[config.mk]
export PLATFORM = ihp-sg13g2
export DESIGN_NAME = program_loader
export DESIGN_NICKNAME = d
export VERILOG_FILES = /design/src/rtl/program_loader.sv
export SDC_FILE = /design/constraint.sdc
export NUM_CORES = 1
export LEC_CHECK = 0
export ABC_AREA = 1
export BUFFER_PORTS_ARGS = -buffer_cell sg13g2_buf_2
export CAP_MARGIN = 5
export CORE_MARGIN = 25
export CORE_UTILIZATION = 50
export DETAILED_ROUTE_END_ITERATION = 8
export PLACE_DENSITY = 0.82
export SLEW_MARGIN = 20
export SYNTH_ARGS = -nofsm -noshare
export SYNTH_HDL_FRONTEND = slang
export SYNTH_SLANG_ARGS = --single-unit
[constraint.sdc]
create_clock -name clk_i -period 1.6 [get_ports clk_i]
set_clock_uncertainty 0.2 [all_clocks]
set_input_delay 0.16 -clock clk_i [delete_from_list [all_inputs] [get_ports clk_i]]
set_output_delay 0.16 -clock clk_i [all_outputs]
set_load 0.01 [all_outputs]
[src/rtl/program_loader.sv]
// Boot loader: packs a big-endian byte stream into 32-bit words, writes them to instruction memory,
// and holds the core in reset until the image is in. Optional build macro: PROGRAM_LOADER_CHECKSUM_EN.
module program_loader #(
  parameter int ADDR_WIDTH = 8,
  parameter int BASE_ADDR  = 0
) (
  input  logic                  clk_i,
  input  logic                  rst_ni,
  input  logic                  start_i,
  input  logic                  in_valid_i,
  input  logic [7:0]            in_data_i,
  output logic                  in_ready_o,
  output logic                  imem_we_o,
  output logic [ADDR_WIDTH-1:0] imem_addr_o,
  output logic [31:0]           imem_wdata_o,
  output logic                  cpu_reset_o,
  output logic                  busy_o,
  output logic                  done_o,
  output logic                  error_o,
  output logic [15:0]           words_loaded_o
);

  typedef enum logic [2:0] {
    S_IDLE,
    S_LEN_HI,
    S_LEN_LO,
    S_DATA,
    S_WRITE,
    S_DONE,
    S_ERROR
`ifdef PROGRAM_LOADER_CHECKSUM_EN
    , S_CHECK
`endif
  } state_e;

  localparam logic [ADDR_WIDTH-1:0] BASE     = ADDR_WIDTH'(BASE_ADDR);
  localparam logic [16:0]           CAPACITY = 17'((1 << ADDR_WIDTH) - BASE_ADDR);

  state_e                  state_q, state_d;
  logic [15:0]             n_q, n_d;
  logic [1:0]              cnt_q, cnt_d;
  logic [31:0]             word_q, word_d;
  logic [ADDR_WIDTH-1:0]   addr_q, addr_d;
  logic [15:0]             words_q, words_d;
  logic [15:0]             len_full;
  logic                    accept;
  logic                    in_ready;

`ifdef PROGRAM_LOADER_CHECKSUM_EN
  logic [7:0]              xor_q, xor_d;
  localparam state_e       S_TAIL = S_CHECK;
`else
  localparam state_e       S_TAIL = S_DONE;
`endif

  // in_ready is a pure state decode so in_valid never reaches an output combinationally.
  always_comb begin
    in_ready = (state_q == S_LEN_HI) || (state_q == S_LEN_LO) || (state_q == S_DATA);
`ifdef PROGRAM_LOADER_CHECKSUM_EN
    if (state_q == S_CHECK) in_ready = 1'b1;
`endif
  end

  assign accept   = in_valid_i & in_ready;
  assign len_full = {n_q[15:8], in_data_i};

  always_ff @(posedge clk_i or negedge rst_ni) begin
    if (!rst_ni) begin
      state_q <= S_IDLE;
      n_q     <= '0;
      cnt_q   <= '0;
      word_q  <= '0;
      addr_q  <= BASE;
      words_q <= '0;
`ifdef PROGRAM_LOADER_CHECKSUM_EN
      xor_q   <= '0;
`endif
    end else begin
      state_q <= state_d;
      n_q     <= n_d;
      cnt_q   <= cnt_d;
      word_q  <= word_d;
      addr_q  <= addr_d;
      words_q <= words_d;
`ifdef PROGRAM_LOADER_CHECKSUM_EN
      xor_q   <= xor_d;
`endif
    end
  end

  always_comb begin
    state_d = state_q;
    n_d     = n_q;
    cnt_d   = cnt_q;
    word_d  = word_q;
    addr_d  = addr_q;
    words_d = words_q;
`ifdef PROGRAM_LOADER_CHECKSUM_EN
    xor_d   = xor_q;
    if (accept && state_q != S_CHECK) xor_d = xor_q ^ in_data_i;
`endif

    case (state_q)
      S_IDLE, S_DONE, S_ERROR: begin
        if (start_i) begin
          state_d = S_LEN_HI;
          cnt_d   = '0;
          addr_d  = BASE;
          words_d = '0;
`ifdef PROGRAM_LOADER_CHECKSUM_EN
          xor_d   = '0;
`endif
        end
      end
      S_LEN_HI: begin
        if (accept) begin
          n_d     = {in_data_i, 8'h00};
          state_d = S_LEN_LO;
        end
      end
      S_LEN_LO: begin
        if (accept) begin
          n_d = len_full;
          if (len_full == 16'd0)                  state_d = S_TAIL;
          else if ({1'b0, len_full} > CAPACITY)   state_d = S_ERROR;
          else                                    state_d = S_DATA;
        end
      end
      S_DATA: begin
        if (accept) begin
          word_d = {word_q[23:0], in_data_i};
          cnt_d  = cnt_q + 2'd1;
          if (cnt_q == 2'd3) state_d = S_WRITE;
        end
      end
      S_WRITE: begin
        words_d = words_q + 16'd1;
        addr_d  = addr_q + 1'b1;
        state_d = (words_q + 16'd1 == n_q) ? S_TAIL : S_DATA;
      end
`ifdef PROGRAM_LOADER_CHECKSUM_EN
      S_CHECK: begin
        if (accept) state_d = (in_data_i == xor_q) ? S_DONE : S_ERROR;
      end
`endif
      default: state_d = S_IDLE;
    endcase
  end

  assign in_ready_o     = in_ready;
  assign imem_we_o      = (state_q == S_WRITE);
  assign imem_addr_o    = addr_q;
  assign imem_wdata_o   = word_q;
  assign cpu_reset_o    = (state_q != S_DONE);
  assign busy_o         = (state_q == S_LEN_HI) || (state_q == S_LEN_LO) ||
                          (state_q == S_DATA)   || (state_q == S_WRITE);
  assign done_o         = (state_q == S_DONE);
  assign error_o        = (state_q == S_ERROR);
  assign words_loaded_o = words_q;

endmodule

; Yosys cells after proc, flatten, opt, wreduce, memory -nomap -nowiden
; Index checks and enable logic that the tools add are counted.
[op_classes]
addsub = 3
eq_ne = 14
order_cmp = 1
bitwise_logic = 2
reduce_logical = 15
mux = 19
[ops]
columns = cell, n
row1 = $pmux 16 s2, 2
row2 = $mux 16, 2
row3 = $mux 3, 8
row4 = $add 16x1->16 const B, 1
row5 = $eq 16x16->1, 1
row6 = $gt 16x9->1 const B, 1
row7 = $logic_not 16->1, 1
row8 = $mux 8, 2
row9 = $pmux 8 s2, 1
row10 = $pmux 3 s5, 1
row11 = $eq 3x3->1 const B, 3
row12 = $reduce_and 3->1, 3
row13 = $add 8x1->8 const B, 1
row14 = $ne 2x2->1 const B, 4
row15 = $eq 3x2->1 const B, 2
row16 = $reduce_bool 2->1, 3
row17 = $reduce_and 5->1, 1
row18 = $mux 2, 2
row19 = $pmux 2 s2, 1
row20 = $reduce_and 2->1, 2
row21 = $eq 3x1->1 const B, 1
row22 = $logic_not 3->1, 1
row23 = $logic_or 1x1->1, 3
row24 = $ne 3x3->1 const B, 1
row25 = 6 further kinds, 6
[totals]
in_bits = 12
register_bits = 77
out_inout_bits = 62
elab_cells = 61

; Logic depth before layout (Yosys ltp)
; Gate-level depths: netlist (run 1).
[depth]
word_depth = 6
depth_mapped = 20
mapped_depth_nobuf = 19

; Worst setup path after synthesis (run 1)
; Ideal clock, no wire load.
[synth_path]
path_kind = reg2reg
startpoint = register words_q[0] (netlist: words_loaded_o[0])
endpoint = register state_q[1]
path_stages_with_launch = 14
arrival_ns = 1.488
period_less_slack_ns = 1.813
setup_slack_ns = -0.213
t_required_ns = 1.275
path_cell_list = dfrbpq_1 buf_8 nand3_1 nor3_2 nand4_1 nor3_2 nand4_1 nand2_1 nand2_1 xnor2_1 nor2b_1 nand3_1 nand2_1 a21oi_1
[synth_between]
elab_chain_len = 4
[synth_rtl]
columns = element, line
row1 = "start, declared", 44  ; logic [15:0] words_q, words_d;
row2 = "start signal, assigned", 84  ; words_q <= words_d;
row3 = $add 16x1->16, 139  ; state_d = (words_q + 16'd1 == n_q) ? S_TAIL : S_DATA;
row4 = $eq 16x16->1, 139
row5 = $mux 3, 139
row6 = $pmux 3 s5, 103  ; case (state_q)
row7 = "end signal, assigned", 79  ; state_q <= state_d;
row8 = "end, declared", 39  ; state_e state_q, state_d;
; No other way between the ends.
; A chain may end at the register's enable or synchronous reset.

; Worst setup path after layout (run 1)
[layout_path]
startpoint = register words_q[2] (netlist: words_loaded_o[2])
endpoint = register state_q[2]
; The elaborated chain is that of the path after synthesis.

==> flow_summary.json, run 1 <==
{
  "fin_area_um2": 8810,
  "viasPerCell": 5.60,
  "clockPowerShare": 0.185,
  "drt-initial-drc-count": 221,
  "io_buffer_count": 73,
  "crit_required_ps": 1610,
  "taps": 0,
  "yosysTopAreaCell": "dfrbpq_1",
  "max_freq_mhz": 538,
  "wl_um": 14600,
  "syn2layout_area_growth_pct": 30.3,
  "top_level_ports": 74,
  "yosysSeqAreaShare": 0.558,
  "worst_slack_ps": -260,
  "die_h_um": 166,
  "synth-main-ff-cell": "dfrbpq_1",
  "power.total_w": 0.00733,
  "min_period_ps": 1860,
  "place_hpwl_um": 11400,
  "p_switching_w": 0.00202,
  "nNetsFinal": 626,
  "clock-sinks": 77,
  "fanout_violations": 1,
  "hold_violations": 0,
  "clock_path_buffers": 2,
  "p_leak_nw": 326,
  "root_buffer": "buf_4",
  "end_kind": "flip-flop",
  "dieArea_um2": 27600,
  "synth_area_per_cell_um2": 15.6,
  "clkTransAtPathRegs_ps": 30,
  "synth_common_cells": "dfrbpq_1 (77), nand2_1 (69), inv_1 (61)",
  "p_per_area_nw_per_um2": 833,
  "antenna_found_initial": 0,
  "n_fill_cell": 638,
  "yosysWarnings": 1,
  "syn_nets": 444,
  "vias": 3508,
  "gr-total-overflow": 0,
  "die_w_um": 166,
  "synthCells": 432,
  "synth_top_area_share": 0.558,
  "critPathKind": "flip-flop to flip-flop",
  "cp-start-kind": "flip-flop",
  "drive_gt1_frac": 0.214,
  "ir_drop_uv": 12400,
  "antenna_left": 0,
  "setup_viol": 5,
  "outcome": "complete, but fails checks",
  "fin_setup_tns_ps": -698,
  "drcViolationCount": 0,
  "yosys-top-cells-area": "dfrbpq_1 (56%), nand2_1 (7.4%), nor2_1 (6.4%)",
  "finalWeightedCongestion": 0.512,
  "grt_first_pass_wirelength_um": 23500,
  "start_util": 0.515,
  "synth_area_um2": 6760,
  "finalMaxSlewViolations": 0,
  "switching_share": 0.276,
  "cts_tree": "done",
  "grt.total_usage": 0.0728,
  "power_frac_seq": 0.528,
  "htreeDepth": 4,
  "slew_headroom": 0.873,
  "grt_pass1_vias": 3600,
  "clk_latency_ps": 330,
  "cts_buffers": 17,
  "worstMarginPinSlew_ps": 319,
  "place_area_um2": 7990,
  "period_share": 1.16,
  "synthMostInstantiatedCell": "dfrbpq_1",
  "drtPass1Iterations": 4,
  "rsz0062_at_grt": "yes",
  "hp-class": "primary input to flip-flop",
  "violations": "max-fanout violations, negative setup slack",
  "intPower_w": 0.00531,
  "rows": 30,
  "synth_cell_types": 22,
  "cp_max_fo": 3,
  "cp.arrival_ps": 1870,
  "core-area_um2": 13100,
  "cap_violations": 0,
  "place_ws_ps": -282,
  "grt_max_degree": 17,
  "diodes": 0,
  "routedWlPerCell_um": 23.3,
  "ys_ff_latch": 77,
  "combPwrFrac": 0.287
}
[cell type report]
type / instances / area, um2 / area share
Clock inverter: 3 / 16.3 / 0.00185
Inverter: 61 / 339 / 0.0385
Clock buffer: 28 / 472 / 0.0536
Timing Repair Buffer: 176 / 1610 / 0.182
Sequential cell: 77 / 3780 / 0.429
Multi-Input combinational cell: 281 / 2590 / 0.295
[power by group through the flow]
| stage | logic (W) | clock network (W) | registers, W |
|---|---|---|---|
| after floorplan | 0.00105 | 0 | 0.00390 |
| after global placement | 0.00197 | 0 | 0.00386 |
| after detailed placement | 0.00204 | 0 | 0.00389 |
| after CTS | 0.00212 | 0.00137 | 0.00387 |
| after global routing | 0.00236 | 0.00146 | 0.00393 |
| final | 0.00210 | 0.00136 | 0.00387 |
[sequential cells by signal, indices dropped and copies added, names as in the netlist]
name,flops
imem_addr_o,8
words_loaded_o,16
cnt_q,2
imem_wdata_o,32
n_q,16
state_q,3
[cells by family after synthesis]
group | synth area share
buf+inv | 0.0658
flops | 0.558
mux | 0.0215
simple gates | 0.221
compound gates | 0.0993
xor+xnor | 0.0344
[through the flow]
stage | util | hold slack, ps | cells
2_1_floorplan | - | 57.0 | 432
3_5_place_dp | 0.609 | 97.6 | 573
6_report | 0.671 | 44.7 | 626
3_3_place_gp | 0.609 | 89.9 | 573
4_1_cts | 0.668 | 31.5 | 626
5_1_grt | 0.671 | 58.5 | 626
[final timing paths]
check / slack [ps] / from / depth (start not counted) / endpoint
worst max register to register: -260 / words_loaded_o[2] / 19 / state_q[2]
worst max-delay path: -260 / words_loaded_o[2] / 19 / state_q[2]
min in group asynchronous: 220 / rst_ni / 2 / n_q[12]
worst min-delay path: 40 / start_i / 6 / state_q[1]
worst min register to register: 110 / words_loaded_o[8] / 2 / words_loaded_o[8]
max in group asynchronous: 490 / rst_ni / 4 / imem_addr_o[2]
[metal layers]
layer / GRT usage / vias up / routed length [um]
Metal4: 0.00255 / 0 / 646
Metal2: 0.191 / 1561 / 7990
Metal1: - / 1842 / -
Metal3: 0.107 / 105 / 5970
Metal5: 0 / - / 0
[layout by cell type, fill, tap and decap left out, types with 2 or more instances in the layout]
cell type,count
dlygate4sd3_1,10
a21oi_1,36
nor2_2,3
buf_8,20
o21ai_1,38
nand2b_1,2
nor3_1,4
dfrbpq_1,73
mux2_1,8
nor4_1,2
buf_1,87
nand2_2,9
xnor2_1,12
buf_2,83
and3_1,3
nor2_1,57
buf_4,4
nand2_1,61
xor2_1,4
nand3_1,25
nand4_1,9
inv_2,4
nor3_2,6
inv_1,60
dfrbpq_2,4
[critical path, cell delays in order, from the launching register on]
cell and delay, ps:
dfrbpq_2 190, buf_2 90, nand4_1 70, nand2_1 100
buf_1 90, buf_1 70, buf_1 70, nand3_1 30
nand2_1 70, nor2_2 60, nand2_1 60, nor2_1 60
nand2_1 50, nor2_1 60, nand2_1 50, nor2_1 60
nand3_1 110, nor2b_2 80, nand4_1 100, a21oi_1 80
[timing repair]
action                                 CTS  global route
cloned                                   0             0
setup buffers                           13             1
endpoints found under the hold margin   28             0
pin swaps                                8             2
resized for setup                       11            12
setup endpoints to repair                5            17
hold buffers                            10             0
(Power assumes the default switching activity.)
==> run 2, diff against run 1 <==
Settings changed: MAX_ROUTING_LAYER set to Metal4, REMOVE_ABC_BUFFERS set to 1.
==> run 2 against run 1 <==
  * The run still ends with max-fanout violations, negative setup slack unresolved
  * Maximum frequency down 3.9%
  * Register-to-register slack worse by 80 ps
  * Die area unchanged
  * Critical path type unchanged
==> flow_summary.json, run 2 (synthesis gave the netlist of run 1 again) <==
{
  "rsz0062_at_grt": "yes",
  "routedWlPerCell_um": 23.7,
  "htreeDepth": 4,
  "wl_um": 15100,
  "outcome": "complete, but fails checks",
  "hold_violations": 0,
  "hp-class": "primary input to flip-flop",
  "instances_no_fill": 638,
  "worstMarginPinSlew_ps": 242,
  "cp_max_fo": 5,
  "fin_util": 0.675,
  "max_freq_mhz": 517,
  "wl_metal3_um": 6130,
  "crit_slowest_cell": "dfrbpq_2",
  "min-delay-start": "start_i",
  "drive_gt1_frac": 0.212,
  "nNetsFinal": 649,
  "grt_pass1_vias": 3604,
  "final_common_cell": "buf_1",
  "ir_drop_uv": 13500,
  "dr_wl_metal4_um": 803,
  "antenna_found_initial": 0,
  "slowest_delay_ps": 210,
  "core-area_um2": 13100,
  "drtPass1Iterations": 4,
  "violations": "max-fanout violations, negative setup slack",
  "setup_viol": 6,
  "clock_path_buffers": 2,
  "end_kind": "flip-flop",
  "cp-start-kind": "flip-flop",
  "wl_metal2_um": 8200,
  "diodes": 0,
  "root_buffer": "buf_4",
  "antenna_left": 0,
  "fanout_violations": 1,
  "viasPerCell": 5.57,
  "dp.cells": 589,
  "grt_first_pass_wirelength_um": 23900,
  "die_h_um": 166,
  "top_level_ports": 74,
  "clk_latency_ps": 330,
  "min_period_ps": 1940,
  "fin_setup_tns_ps": -982,
  "critPathKind": "flip-flop to flip-flop",
  "cp.arrival_ps": 1940,
  "taps": 0,
  "die_w_um": 166,
  "dieArea_um2": 27600,
  "worst_slack_ps": -336,
  "clkTransAtPathRegs_ps": 30,
  "p_per_area_nw_per_um2": 826,
  "finalMaxSlewViolations": 0,
  "cts_tree": "done",
  "cts_buffers": 17,
  "hold_depth": 5,
  "grt.total_usage": 0.103,
  "hold_path_end": "words_loaded_o[15]",
  "grt_max_degree": 17,
  "crit_buf_inv": 2,
  "io_buffer_count": 73,
  "reg2reg_from": "words_loaded_o[1]",
  "rrSetupSlack_ps": -340,
  "place_hpwl_um": 11600,
  "period_share": 1.21,
  "crit_chain": "nand2_2 > nor3_2 > nand4_1 > nor3_2 > nand4_1 > buf_2 > nor3_2 > buf_1 > nand3_1 > nand3_1 > nand2_1 > nand3_1 > nand2_1 > a21oi_2",
  "gr-total-overflow": 0,
  "power.total_w": 0.00731,
  "vias": 3556,
  "finalWeightedCongestion": 0.634,
  "reg2reg_depth": 14,
  "largest_reg_flops": 32,
  "syn2layout_area_growth_pct": 30.9,
  "drt-initial-drc-count": 204,
  "drcViolationCount": 0,
  "p_leak_nw": 328,
  "slew_headroom": 0.904,
  "cap_violations": 0,
  "crit_required_ps": 1610,
  "rows": 30,
  "start_util": 0.515,
  "clock-sinks": 77,
  "worst_r2r_endpoint": "state_q[1]",
  "final_cell_mix": "buf_1 (102), buf_2 (85), dfrbpq_1 (74), nand2_1 (61), inv_1 (59)",
  "critPathTopFamily": "simple AND/OR/NAND/NOR gates"
}
[run 2: worst max-delay path by stage]
stage	end	from	slack (ps)	depth (start not counted)
floorplan	cnt_q[1]	state_q[2]	-670	7
detailed placement	state_q[1]	words_loaded_o[0]	-330	19
CTS	state_q[1]	words_loaded_o[0]	-250	12
global route	state_q[1]	words_loaded_o[1]	-490	20
global placement	state_q[1]	words_loaded_o[0]	-310	19
finish	state_q[1]	words_loaded_o[1]	-340	14
[run 2: repair_timing]
action,CTS,global route
gates resized for setup,12,19
endpoints found under the hold margin,26,0
setup buffers,10,13
endpoints found under the setup margin,9,17
pin swaps,10,18
hold buffers,10,0
[run 2: metrics by stage]
stage / area [um2] / hold slack, ps / worst slack [ps]
detailed placement: 8040 / 91.8 / -330
global route: 8850 / 91.6 / -486
CTS: 8720 / 22.2 / -250
finish: 8850 / 65.5 / -336
global placement: 8030 / 87.4 / -306
floorplan: 6650 / 57.0 / -668
[run 2: layer usage]
metal,track usage,share of wire,vias to the layer above
Metal2,0.194,0.54,1575
Metal1,-,-,1868
Metal5,-,0,-
Metal3,0.111,0.41,113
Metal4,0.00255,0.053,0
[run 2: where the power goes]
part	switching [W]	internal, W
Clock	0.000482	0.000758
Combinational	0.00126	0.000929
Sequential	0.000321	0.00356
[run 2: area by class of cell]
cell class / count / area (um2)
Timing Repair Buffer: 199 / 1710
Inverter: 61 / 341
Clock buffer: 17 / 392
Sequential cell: 77 / 3780
Multi-Input combinational cell: 281 / 2610
Fill cell: 616 / 4270
Clock inverter: 3 / 16.3
[run 2: worst register-to-register path, stage delays in order, from the launching register on]
cell and delay, ps:
dfrbpq_2 210, nand2_2 70, nor3_2 90, nand4_1 170
nor3_2 140, nand4_1 130, buf_2 120, nor3_2 150
buf_1 110, nand3_1 80, nand3_1 70, nand2_1 70
nand3_1 50, nand2_1 80, a21oi_2 70
==> run 3, diff against run 2 <==
Settings changed: REMOVE_ABC_BUFFERS 1 to not set.
==> run 3 against run 2 <==
  * The run still ends with max-fanout violations, negative setup slack unresolved
  * Sequential cell count did not move
  * Global-route usage fell by 0.25 points
  * Via count fell by 1.7%
  * Worst hold slack got worse by 18 ps
  * Register-to-register slack improved by 60 ps
  * Non-clock buffer count fell by 23
  * Maximum frequency rose by 3.3%
  * Critical endpoint is now state_q[2]
  * Largest cell class unchanged
==> flow_summary.json, run 3 (synthesis gave the netlist of run 1 again) <==
{
  "dp.cells": 573,
  "root_buffer": "buf_4",
  "slew_headroom": 0.880,
  "combPwrFrac": 0.287,
  "nNetsFinal": 626,
  "taps": 0,
  "n_fill_cell": 641,
  "switching_share": 0.275,
  "clkTransAtPathRegs_ps": 30,
  "die_h_um": 166,
  "top_level_ports": 74,
  "power.total_w": 0.00732,
  "clockPowerShare": 0.185,
  "antenna_found_initial": 0,
  "place_area_um2": 7990,
  "critPathTopFamily": "simple AND/OR/NAND/NOR gates",
  "finalWeightedCongestion": 0.633,
  "final_cell_mix": "buf_1 (89), buf_2 (81), dfrbpq_1 (73), inv_1 (61), nand2_1 (61)",
  "antenna_left": 0,
  "rsz0062_at_grt": "yes",
  "drt-initial-drc-count": 272,
  "drtPass1Iterations": 4,
  "rows": 30,
  "intPower_w": 0.00531,
  "finalMaxSlewViolations": 0,
  "fin_area_um2": 8800,
  "vias": 3497,
  "grt_first_pass_wirelength_um": 23600,
  "cts_buffers": 17,
  "crit_chain": "nand3_1 > nor3_2 > nand4_1 > buf_2 > nor3_2 > nand4_1 > nand2_1 > nand2_2 > xnor2_1 > nor2b_2 > nand4_1 > a21oi_1",
  "setup_viol": 5,
  "p_per_area_nw_per_um2": 832,
  "cts_tree": "done",
  "worst_r2r_endpoint": "state_q[2]",
  "cp_num_cells": 12,
  "power_frac_seq": 0.528,
  "final_common_cell": "buf_1",
  "outcome": "complete, but fails checks",
  "crit_end": "state_q[2]",
  "grt_max_degree": 17,
  "crit_required_ps": 1610,
  "critPathKind": "flip-flop to flip-flop",
  "rrSetupSlack_ps": -270,
  "core-area_um2": 13100,
  "crit_slowest_cell": "dfrbpq_2",
  "io_buffer_count": 73,
  "holdWs_ps": 47.5,
  "worst_slack_ps": -274,
  "reg2reg_depth": 12,
  "viasPerCell": 5.59,
  "instances_no_fill": 626,
  "drive_gt1_frac": 0.209,
  "grt_pass1_vias": 3628,
  "violations": "max-fanout violations, negative setup slack",
  "largest_reg_flops": 32,
  "htreeDepth": 4,
  "diodes": 0,
  "drcViolationCount": 0,
  "wl_um": 14600,
  "period_share": 1.17,
  "slowest_delay_ps": 210,
  "hp-class": "primary input to flip-flop",
  "max_freq_mhz": 534,
  "crit_top_cell": "nand4_1",
  "syn2layout_area_growth_pct": 30.2,
  "p_switching_w": 0.00201,
  "reg2reg_from": "words_loaded_o[0]",
  "hold_violations": 0,
  "die_w_um": 166,
  "grt.total_usage": 0.101,
  "clk_latency_ps": 330,
  "place_hpwl_um": 11400,
  "cp.arrival_ps": 1880,
  "start_util": 0.515,
  "p_leak_nw": 326,
  "fanout_violations": 1,
  "ir_drop_uv": 12300,
  "startpoint": "words_loaded_o[0]",
  "worstMarginPinSlew_ps": 300,
  "cp_max_fo": 4,
  "dieArea_um2": 27600,
  "crit_buf_inv": 1,
  "cp-start-kind": "flip-flop",
  "clock-sinks": 77,
  "cap_violations": 0,
  "routedWlPerCell_um": 23.3,
  "min_period_ps": 1870,
  "end_kind": "flip-flop",
  "clock_path_buffers": 2,
  "gr-total-overflow": 0
}
[run 3: how the worst min path moves through the flow]
| stage | slack, ps | startpoint | end | cells past startpoint |
|---|---|---|---|---|
| floorplan | 60 | rst_ni | cnt_q[0] | 0 |
| global placement | 90 | imem_wdata_o[3] | imem_wdata_o[11] | 2 |
| detailed placement | 100 | cnt_q[1] | cnt_q[1] | 2 |
| CTS | 30 | start_i | state_q[1] | 6 |
| global route | 60 | start_i | state_q[1] | 6 |
| finish | 50 | start_i | state_q[1] | 6 |
[run 3: power by group through the flow]
stage	clock network, W	registers (W)	logic, W
3_3_place_gp	0	0.00386	0.00197
2_1_floorplan	0	0.00390	0.00105
5_1_grt	0.00146	0.00393	0.00236
3_5_place_dp	0	0.00389	0.00204
6_report	0.00135	0.00387	0.00210
4_1_cts	0.00137	0.00387	0.00212
[run 3: area by class of cell]
class	count	area, um2	area share
multi-input cells	281	2590	0.295
clock inverters	3	16.3	0.00186
flip-flops and latches	77	3780	0.429
repair buffers	176	1600	0.182
inverters	61	337	0.0383
clock buffers	28	472	0.0536
[run 3: worst reg2reg max path, stage delays in order (launching register included)]
cell      delay, ps
dfrbpq_2        210
nand3_1         140
nor3_2          110
nand4_1         110
buf_2           120
nor3_2          100
nand4_1         200
nand2_1         110
nand2_2          70
xnor2_1          80
nor2b_2         130
nand4_1         100
a21oi_1          80
[run 3: per-layer routing]
metal / wire length (um) / up-vias / part of all wire / GRT usage
Metal4: 597 / 0 / 0.041 / 0.00223
Metal3: 6020 / 92 / 0.41 / 0.107
Metal1: - / 1843 / - / -
Metal2: 7980 / 1562 / 0.55 / 0.192
Metal5: 0 / - / 0 / -
[run 3: timing repair]
action / CTS / global route
hold buffers: 10 / 0
pin swaps: 8 / 3
endpoints found under the setup margin: 5 / 17
setup buffers: 13 / 1
endpoints found under the hold margin: 28 / 0
resized for setup: 11 / 9
[run 3: metrics by stage]
step	TNS [ps]	utilization	setup slack, ps
after floorplan	-424	-	-213
after detailed placement	-867	0.609	-282
final	-745	0.671	-274
after global placement	-335	0.609	-161
after global routing	-1590	0.671	-436
after CTS	-521	0.668	-209
